--- src/rtl/fetch_pkg.sv ---
// Shared types and helpers for the instruction fetch unit.
// The JAL target helper is only used when FETCH_JAL_PREDICT_EN is defined.
package fetch_pkg;

  localparam int XLEN    = 32;
  localparam int INSTR_W = 32;

  localparam logic [6:0] OPC_JAL = 7'b1101111;

  typedef struct packed {
    logic [XLEN-1:0]    pc;
    logic [INSTR_W-1:0] instr;
    logic               pred;
  } fetch_entry_t;

  // J-type immediate: imm[20|10:1|11|19:12] in instr[31:12], bit 0 implied zero
  function automatic logic [XLEN-1:0] jal_target(input logic [XLEN-1:0]    pc,
                                                 input logic [INSTR_W-1:0] instr);
    logic [XLEN-1:0] imm;
    logic            instr_low_unused;
    instr_low_unused = ^instr[11:0];
    imm = {{11{instr[31]}}, instr[31], instr[19:12], instr[20], instr[30:21], 1'b0};
    return pc + imm;
  endfunction

endpackage

--- src/rtl/fetch_buffer.sv ---
// Synchronous FIFO holding fetched {pc, instr, pred} entries.
// Flush has priority over push and pop; depth must be a power of two.
module fetch_buffer
  import fetch_pkg::*;
#(
  parameter int DEPTH = 2
) (
  input  logic         clk,
  input  logic         rst,
  input  logic         push,
  input  logic         pop,
  input  logic         flush,
  input  fetch_entry_t wdata,
  output fetch_entry_t rdata,
  output logic         full,
  output logic         empty
);

  localparam int AW = $clog2(DEPTH);

  fetch_entry_t    mem_r [DEPTH];
  logic [AW-1:0]   wr_ptr_r;
  logic [AW-1:0]   rd_ptr_r;
  logic [AW:0]     count_r;
  logic            do_push_s;
  logic            do_pop_s;

  assign full      = (count_r == DEPTH[AW:0]);
  assign empty     = (count_r == {(AW+1){1'b0}});
  assign do_push_s = push && !full;
  assign do_pop_s  = pop && !empty;
  // An empty buffer presents an all-zero head so reset and flush look identical downstream
  assign rdata     = empty ? '0 : mem_r[rd_ptr_r];

  // Storage, pointers and occupancy; pointers wrap naturally at the power-of-two depth
  always_ff @(posedge clk) begin
    if (rst) begin
      wr_ptr_r <= {AW{1'b0}};
      rd_ptr_r <= {AW{1'b0}};
      count_r  <= {(AW+1){1'b0}};
      for (int i = 0; i < DEPTH; i++) begin
        mem_r[i] <= '0;
      end
    end else if (flush) begin
      wr_ptr_r <= {AW{1'b0}};
      rd_ptr_r <= {AW{1'b0}};
      count_r  <= {(AW+1){1'b0}};
    end else begin
      if (do_push_s) begin
        mem_r[wr_ptr_r] <= wdata;
        wr_ptr_r        <= wr_ptr_r + AW'(1);
      end
      if (do_pop_s) begin
        rd_ptr_r <= rd_ptr_r + AW'(1);
      end
      case ({do_push_s, do_pop_s})
        2'b10:   count_r <= count_r + {{AW{1'b0}}, 1'b1};
        2'b01:   count_r <= count_r - {{AW{1'b0}}, 1'b1};
        default: count_r <= count_r;
      endcase
    end
  end

endmodule

--- src/rtl/instr_fetch_unit.sv ---
// Fetch front end: PC register, next-PC selection (redirect > JAL predict > +4), fetch buffer.
// Optional static JAL prediction is enabled with macro FETCH_JAL_PREDICT_EN.
module instr_fetch_unit
  import fetch_pkg::*;
#(
  parameter logic [31:0] RESET_PC = 32'h0000_0000,
  parameter int          FB_DEPTH = 2
) (
  input  logic        clk,
  input  logic        rst,
  output logic [31:0] imem_addr,
  input  logic [31:0] imem_data,
  input  logic        redirect_valid,
  input  logic [31:0] redirect_pc,
  output logic        fetch_valid,
  input  logic        fetch_ready,
  output logic [31:0] fetch_instr,
  output logic [31:0] fetch_pc,
  output logic        fetch_pred_taken
);

  logic [XLEN-1:0] pc_r;
  logic [XLEN-1:0] seq_pc_s;
  logic            pred_s;
  logic            push_s;
  logic            pop_s;
  logic            full_s;
  logic            empty_s;
  logic            redirect_lsb_unused_s;
  fetch_entry_t    entry_s;
  fetch_entry_t    head_s;

  assign redirect_lsb_unused_s = ^redirect_pc[1:0];

  assign imem_addr = pc_r;
  assign push_s    = !full_s && !redirect_valid;
  assign pop_s     = fetch_valid && fetch_ready;
  assign entry_s   = '{pc: pc_r, instr: imem_data, pred: pred_s};

  // Sequential next PC for the word being fetched this cycle
  always_comb begin
    pred_s   = 1'b0;
    seq_pc_s = pc_r + 32'd4;
`ifdef FETCH_JAL_PREDICT_EN
    if (imem_data[6:0] == OPC_JAL) begin
      pred_s   = 1'b1;
      seq_pc_s = jal_target(pc_r, imem_data);
    end else begin
      pred_s   = 1'b0;
      seq_pc_s = pc_r + 32'd4;
    end
`endif
  end

  // PC register: reset, then redirect, then advance only when the word was buffered
  always_ff @(posedge clk) begin
    if (rst) begin
      pc_r <= RESET_PC;
    end else if (redirect_valid) begin
      pc_r <= {redirect_pc[31:2], 2'b00};
    end else if (push_s) begin
      pc_r <= seq_pc_s;
    end else begin
      pc_r <= pc_r;
    end
  end

  fetch_buffer #(
    .DEPTH (FB_DEPTH)
  ) u_fetch_buffer (
    .clk   (clk),
    .rst   (rst),
    .push  (push_s),
    .pop   (pop_s),
    .flush (redirect_valid),
    .wdata (entry_s),
    .rdata (head_s),
    .full  (full_s),
    .empty (empty_s)
  );

  assign fetch_valid      = !empty_s;
  assign fetch_pc         = head_s.pc;
  assign fetch_instr      = head_s.instr;
  assign fetch_pred_taken = head_s.pred;

endmodule

--- config.mk ---
export PLATFORM = asap7
export DESIGN_NAME = instr_fetch_unit
export DESIGN_NICKNAME = d
export VERILOG_FILES = /design/src/rtl/fetch_pkg.sv /design/src/rtl/fetch_buffer.sv /design/src/rtl/instr_fetch_unit.sv
export SDC_FILE = /design/constraint.sdc
export NUM_CORES = 1
export LEC_CHECK = 0
export ABC_CLOCK_PERIOD_IN_PS = 600
export CORE_MARGIN = 1
export CORE_UTILIZATION = 55
export CORNER = TC
export DETAILED_ROUTE_END_ITERATION = 7
export DONT_BUFFER_PORTS = 1
export GPL_TIMING_DRIVEN = 0
export PLACE_DENSITY_LB_ADDON = 0.3
export SYNTH_ARGS = -nofsm -noshare
export SYNTH_HDL_FRONTEND = slang
export SYNTH_SLANG_ARGS = --single-unit
--- constraint.sdc ---
# times in ps, capacitances in fF
create_clock -name clk -period 600 [get_ports clk]
set_clock_uncertainty 15 [all_clocks]
set_input_delay 120 -clock clk [delete_from_list [all_inputs] [get_ports clk]]
set_output_delay 120 -clock clk [all_outputs]
set_load 1 [all_outputs]
# Word-level counts from Yosys, hierarchy flattened

Memory sizes are Yosys's and may differ from the RTL's. A register that Yosys moved wholly into a read port is not among the register bits.
Cells that the tools add are included.

Add/subtract/negate cells: 5
Equality and inequality tests: 3
Mux-type cells: 15
Reductions and logical operators: 12

Operators with widths:

| kind                    | count |
|---|---|
| $mux W65                | 1 |
| $mux W32                | 2 |
| $mux W64                | 1 |
| $reduce_or A64 Y1       | 1 |
| $add A32 B3 Y32 const B | 1 |
| $mux W1                 | 10 |
| $eq A2 B2 Y1 const B    | 2 |
| $logic_and A1 B1 Y1     | 4 |
| $pmux W2 S2             | 1 |
| $reduce_bool A2 Y1      | 2 |
| $logic_not A1 Y1        | 3 |
| $add A1 B1 Y1 const B   | 2 |
| $add A2 B1 Y2 const B   | 1 |
| $eq A2 B1 Y1 const B    | 1 |
| $logic_not A2 Y1        | 1 |
| $reduce_or A2 Y1        | 1 |
| $sub A2 B1 Y2 const B   | 1 |

Register bits: 36
Bits in writable memories: 128
Input port bits: 68
Output and inout port bits: 98
Logic and storage cells: 41
Memories kept: 1

Memories:

| name                 | depth | width | read ports | clocked after memory_dff | wr ports | RTL line           | source |
|---|---|---|---|---|---|---|---|
| u_fetch_buffer.mem_r | 2     | 64    | 1          | 1                        | 2        | fetch_buffer.sv:21 | `fetch_entry_t mem_r [DEPTH];` |

# Longest topological paths before layout

Depth in word-level cells: 10
Depth in mapped cells: 8
Mapped depth without buffers: 5

# Modules after synthesis

Synthesis repeated with hierarchy kept, for this count alone.

Cells, all modules: 1007
Area total of the unflattened synthesis: 125.505 sq um

By module, submodules not included:

| module           | instances | cells each | area an instance (sq um) | seq. area each (sq um) |
|---|---|---|---|---|
| fetch_buffer     | 1         | 758        | 96.374                   | 39.366 |
| instr_fetch_unit | 1         | 249        | 29.131                   | 8.748 |

# Worst setup path before layout

OpenSTA, ideal clock, no wires.

Path type: input-to-reg
Start point: input port rst
End point: memory u_fetch_buffer.mem_r[1][49] in the netlist's numbering
Library setup time: 20.0 ps
Arrival: 320.6 ps
Setup slack: 244.3 ps
Stages on the path: 8
Buffers on the path: 3
Path through: BUFx2 -> NOR2x1 -> OA21x2 -> BUFx2 -> NAND2x1 -> BUFx2 -> AND3x1 -> AO21x1

RTL lines:

| element         | RTL line               | source |
|---|---|---|
| start, declared | instr_fetch_unit.sv:10 | `input logic rst,` |
| end, declared   | fetch_buffer.sv:21     |  |

# Final worst setup path

Start point: register u_fetch_buffer.count_r[0]
End point: output port fetch_pc[8]

Longest elaborated chain between the ends: 2

Ends and longest elaborated chain:

| element                | RTL line               | source |
|---|---|---|
| start, declared        | fetch_buffer.sv:24     | `logic [AW:0] count_r;` |
| start signal, assigned | fetch_buffer.sv:40     | `count_r <= {(AW+1){1'b0}};` |
| start signal, assigned | fetch_buffer.sv:47     | `count_r <= {(AW+1){1'b0}};` |
| start signal, assigned | fetch_buffer.sv:57     | `2'b10: count_r <= count_r + {{AW{1'b0}}, 1'b1};` |
| $logic_not A2 Y1       | fetch_buffer.sv:29     | `assign empty = (count_r == {(AW+1){1'b0}});` |
| $mux W65               | fetch_buffer.sv:33     | `assign rdata = empty ? '0 : mem_r[rd_ptr_r];` |
| end, declared          | instr_fetch_unit.sv:18 | `output logic [31:0] fetch_pc,` |

No other way between the ends.

==> metrics.txt <==
outcome=complete, no violations; maxcap violations=0; DRC violations left=0; # rows=51; fraction of layout cells with a size suffix above 1=0.2599; Area Overhead vs Synth=8.260%; vias in the first global route=7324; largest net degree at the start of global routing=17; top-area cell type share of the netlist area=0.4237; Slowest-stage cell, CP=DFFHQNx1; first-pass GRT wire length=3933 um; count of final hold-check violations=0; total core area=193.3 um^2; detailed-router iteration count before antenna repair=6; critical path class=flip-flop to output pin; crit end category=output pin; GPL Wtd Cong=0.5849; worst endpoint required time=465 ps; Hold WS=23.45 ps; Net count, final=963; Hold-fix buffers, CTS=0; Post-CTS Resized=0; Fin Setup TNS=0 ps; register clock-pin slew on the reported worst setup and hold paths=17 ps; critical hold path startpoint=imem_data[13]; Post-Syn Area=109.4 um^2; M2 Routed Length=861 um; register bit total from synthesis=159; CP Cell Sequence=BUFx2 > NAND2x1 > BUFx2 > BUFx2 > OA211x2; gr usage total=0.1204; CP Launch Type=flip-flop; Final WS setup=157.1 ps; DRT iter0 DRCs=228; Initial Utilization=0.5661; worst vdd ir=0.002103 V; Filler cells=1038; Synth area leaders=DFFHQNx1 (42%), OA211x2 (7.7%), AND3x1 (6.2%), NAND2x1 (6.2%), AO21x1 (6.1%); Max Fclk=2.258 GHz; postcts setup bufs=0; final WL=2607 um; Avg Cell Area, Syn=0.1255 um^2; CTS max path bufs=2; pre-CTS setup slack=195.5 ps; hold crit path type=input port to flip-flop; fin cells=1010; worst r2r src=imem_addr[14]$_SDFFE_PP0P_; # port buffers=0; H-tree depth=4; sequential area share after synthesis=0.4237; Final Cycle Share=0.7382; CTS Buf Count=17; PwrDens=6085 mW/mm^2; Post-DRT Antenna Nets=0; RSZ-0062 raised after global routing=no; Multi-input gate area=51.10 um^2; CTS tree=built; CTS Root Cell=BUFx4; Leakage=107.9 nW; Final Max Tran Viols=0; latest clock arrival within the worst-skew pair=86 ps; Critical Path AT=308 ps; global route overflow=0; boundary pin count=166; Max stage delay on crit path=50 ps; Setup-failing EPs final=0; vias per cell=8.025; Total Die Area=259.4 um^2; post-layout min period=442.9 ps; CP startpoint=u_fetch_buffer.count_r[0]$_SDFFE_PP0P_; Antenna diodes=0; Mapped Cells=872; Yosys warning total=1; routed vias=8105; Placed Instances=978; Slew Limit Headroom=0.7533; Die Y-Extent=16.11 um; Slew @ Worst Pin=78.96 ps; Yosys top cell by area=DFFHQNx1; clock sinks=159; Total Power=0.0007210 W; post-synth cell types=28; Chip Width=16.11 um; routed wl M4=403 um; M3 Wirelength=1192 um; WL per Instance=2.581 um; most frequent CP cell=BUFx2; Storage cell area=46.36 um^2; post-detail-place hpwl=1904 um; peak fanout along the critical path=10
## path summary, 6_finish.rpt
check	end	slack [ps]	cells after the start
worst max register to register	imem_addr[31]$_SDFFE_PP0P_	234	5
worst min register to register	u_fetch_buffer.mem_r[0][63]$_SDFFCE_PN0P_	38	1
worst min-delay path	u_fetch_buffer.mem_r[1][13]$_SDFFCE_PN0P_	23	1
worst max-delay path	fetch_pc[8]	157	5
## state kept, by name (all words and copies together) (netlist names), named ones only
register and count:
u_fetch_buffer.wr_ptr_r 1, u_fetch_buffer.rd_ptr_r 1, u_fetch_buffer.mem_r 124, imem_addr 30, u_fetch_buffer.count_r 2
## metal layers
| metal | part of all wire | vias to the layer above | track usage |
|---|---|---|---|
| M7 | 0 | - | 0 |
| M6 | 0.0015 | 2 | 0 |
| M5 | 0.055 | 4 | 0.04482 |
| M4 | 0.15 | 118 | 0.06210 |
| M3 | 0.46 | 645 | 0.2314 |
| M2 | 0.33 | 4272 | 0.2543 |
| M1 | - | 3064 | - |
## where the power goes
group | internal [W] | switching [W] | total [W]
combinational | 0.0000309 | 0.0000420 | 0.0000730
sequential | 0.000332 | 0.0000113 | 0.000343
clock | 0.000177 | 0.000128 | 0.000305
## worst max-delay path, delay by kind of cell (launching register included)
| family | cells | cell delay (ps) |
|---|---|---|
| buffers and inverters | 3 | 105 |
| DFF | 1 | 50 |
| AOI/OAI and AO/OA | 1 | 44 |
| and+or+nand+nor | 1 | 20 |
## area by class of cell
cell class                 instances  area share
clock buffer                      24     0.04147
tap                              102     0.02510
clock inverter                     8    0.008245
inverter                         131     0.04836
buffer                            84     0.05230
multi-input combinational        497      0.4313
sequential                       159      0.3913
tie                                5    0.001846
## Yosys cell counts
| cell | instances |
|---|---|
| AOI21x1 | 3 |
| OA21x2 | 11 |
| OR2x2 | 12 |
| NOR3x1 | 3 |
| INVx1 | 131 |
| AO21x1 | 76 |
| NAND3x1 | 1 |
| NAND2x1 | 77 |
| TIELOx1 | 1 |
| XNOR2x2 | 10 |
| BUFx2 | 83 |
| BUFx6f | 1 |
| OAI22x1 | 30 |
| AO22x1 | 3 |
| OR3x1 | 17 |
| NOR2x1 | 6 |
| OA211x2 | 72 |
| AND2x2 | 14 |
| XOR2x2 | 1 |
| AND4x1 | 3 |
| AOI221x1 | 1 |
| DFFHQNx1 | 159 |
| AO221x1 | 2 |
| AO32x1 | 47 |
| OAI21x1 | 9 |
| OR5x1 | 5 |
| OR4x1 | 17 |
| AND3x1 | 77 |
## logic make-up (layout without fill, tap and decap cells)
logic type	count (synthesis)	after routing	synth area share
and+or+nand+nor	232	232	0.1921
buffers and inverters	215	247	0.1090
xor gates and xnor gates	11	11	0.01612
other	1	5	0.0003997
DFF	159	159	0.4237
AOI/OAI and AO/OA	254	254	0.2587
## stage by stage
step	area, um^2	utilization
3_3_place_gp	112.6	0.5824
2_1_floorplan	109.6	-
5_1_grt	118.5	0.6128
6_report	118.5	0.6128
3_5_place_dp	112.6	0.5824
4_1_cts	118.5	0.6128
## cells in the final DEF (no fill, tap or decap), drive strengths merged, types with 5 or more instances in the layout
cell type,n
AO21,76
DFFHQN,159
AO32,47
AND3,77
OR2,12
OAI22,30
BUF,108
XNOR2,10
OR5,5
AND2,14
NOR2,6
OA21,11
OR4,17
OAI21,9
TIELO,5
OR3,17
NAND2,77
INV,138
OA211,72
No activity file was read; power rests on OpenSTA's default activity.
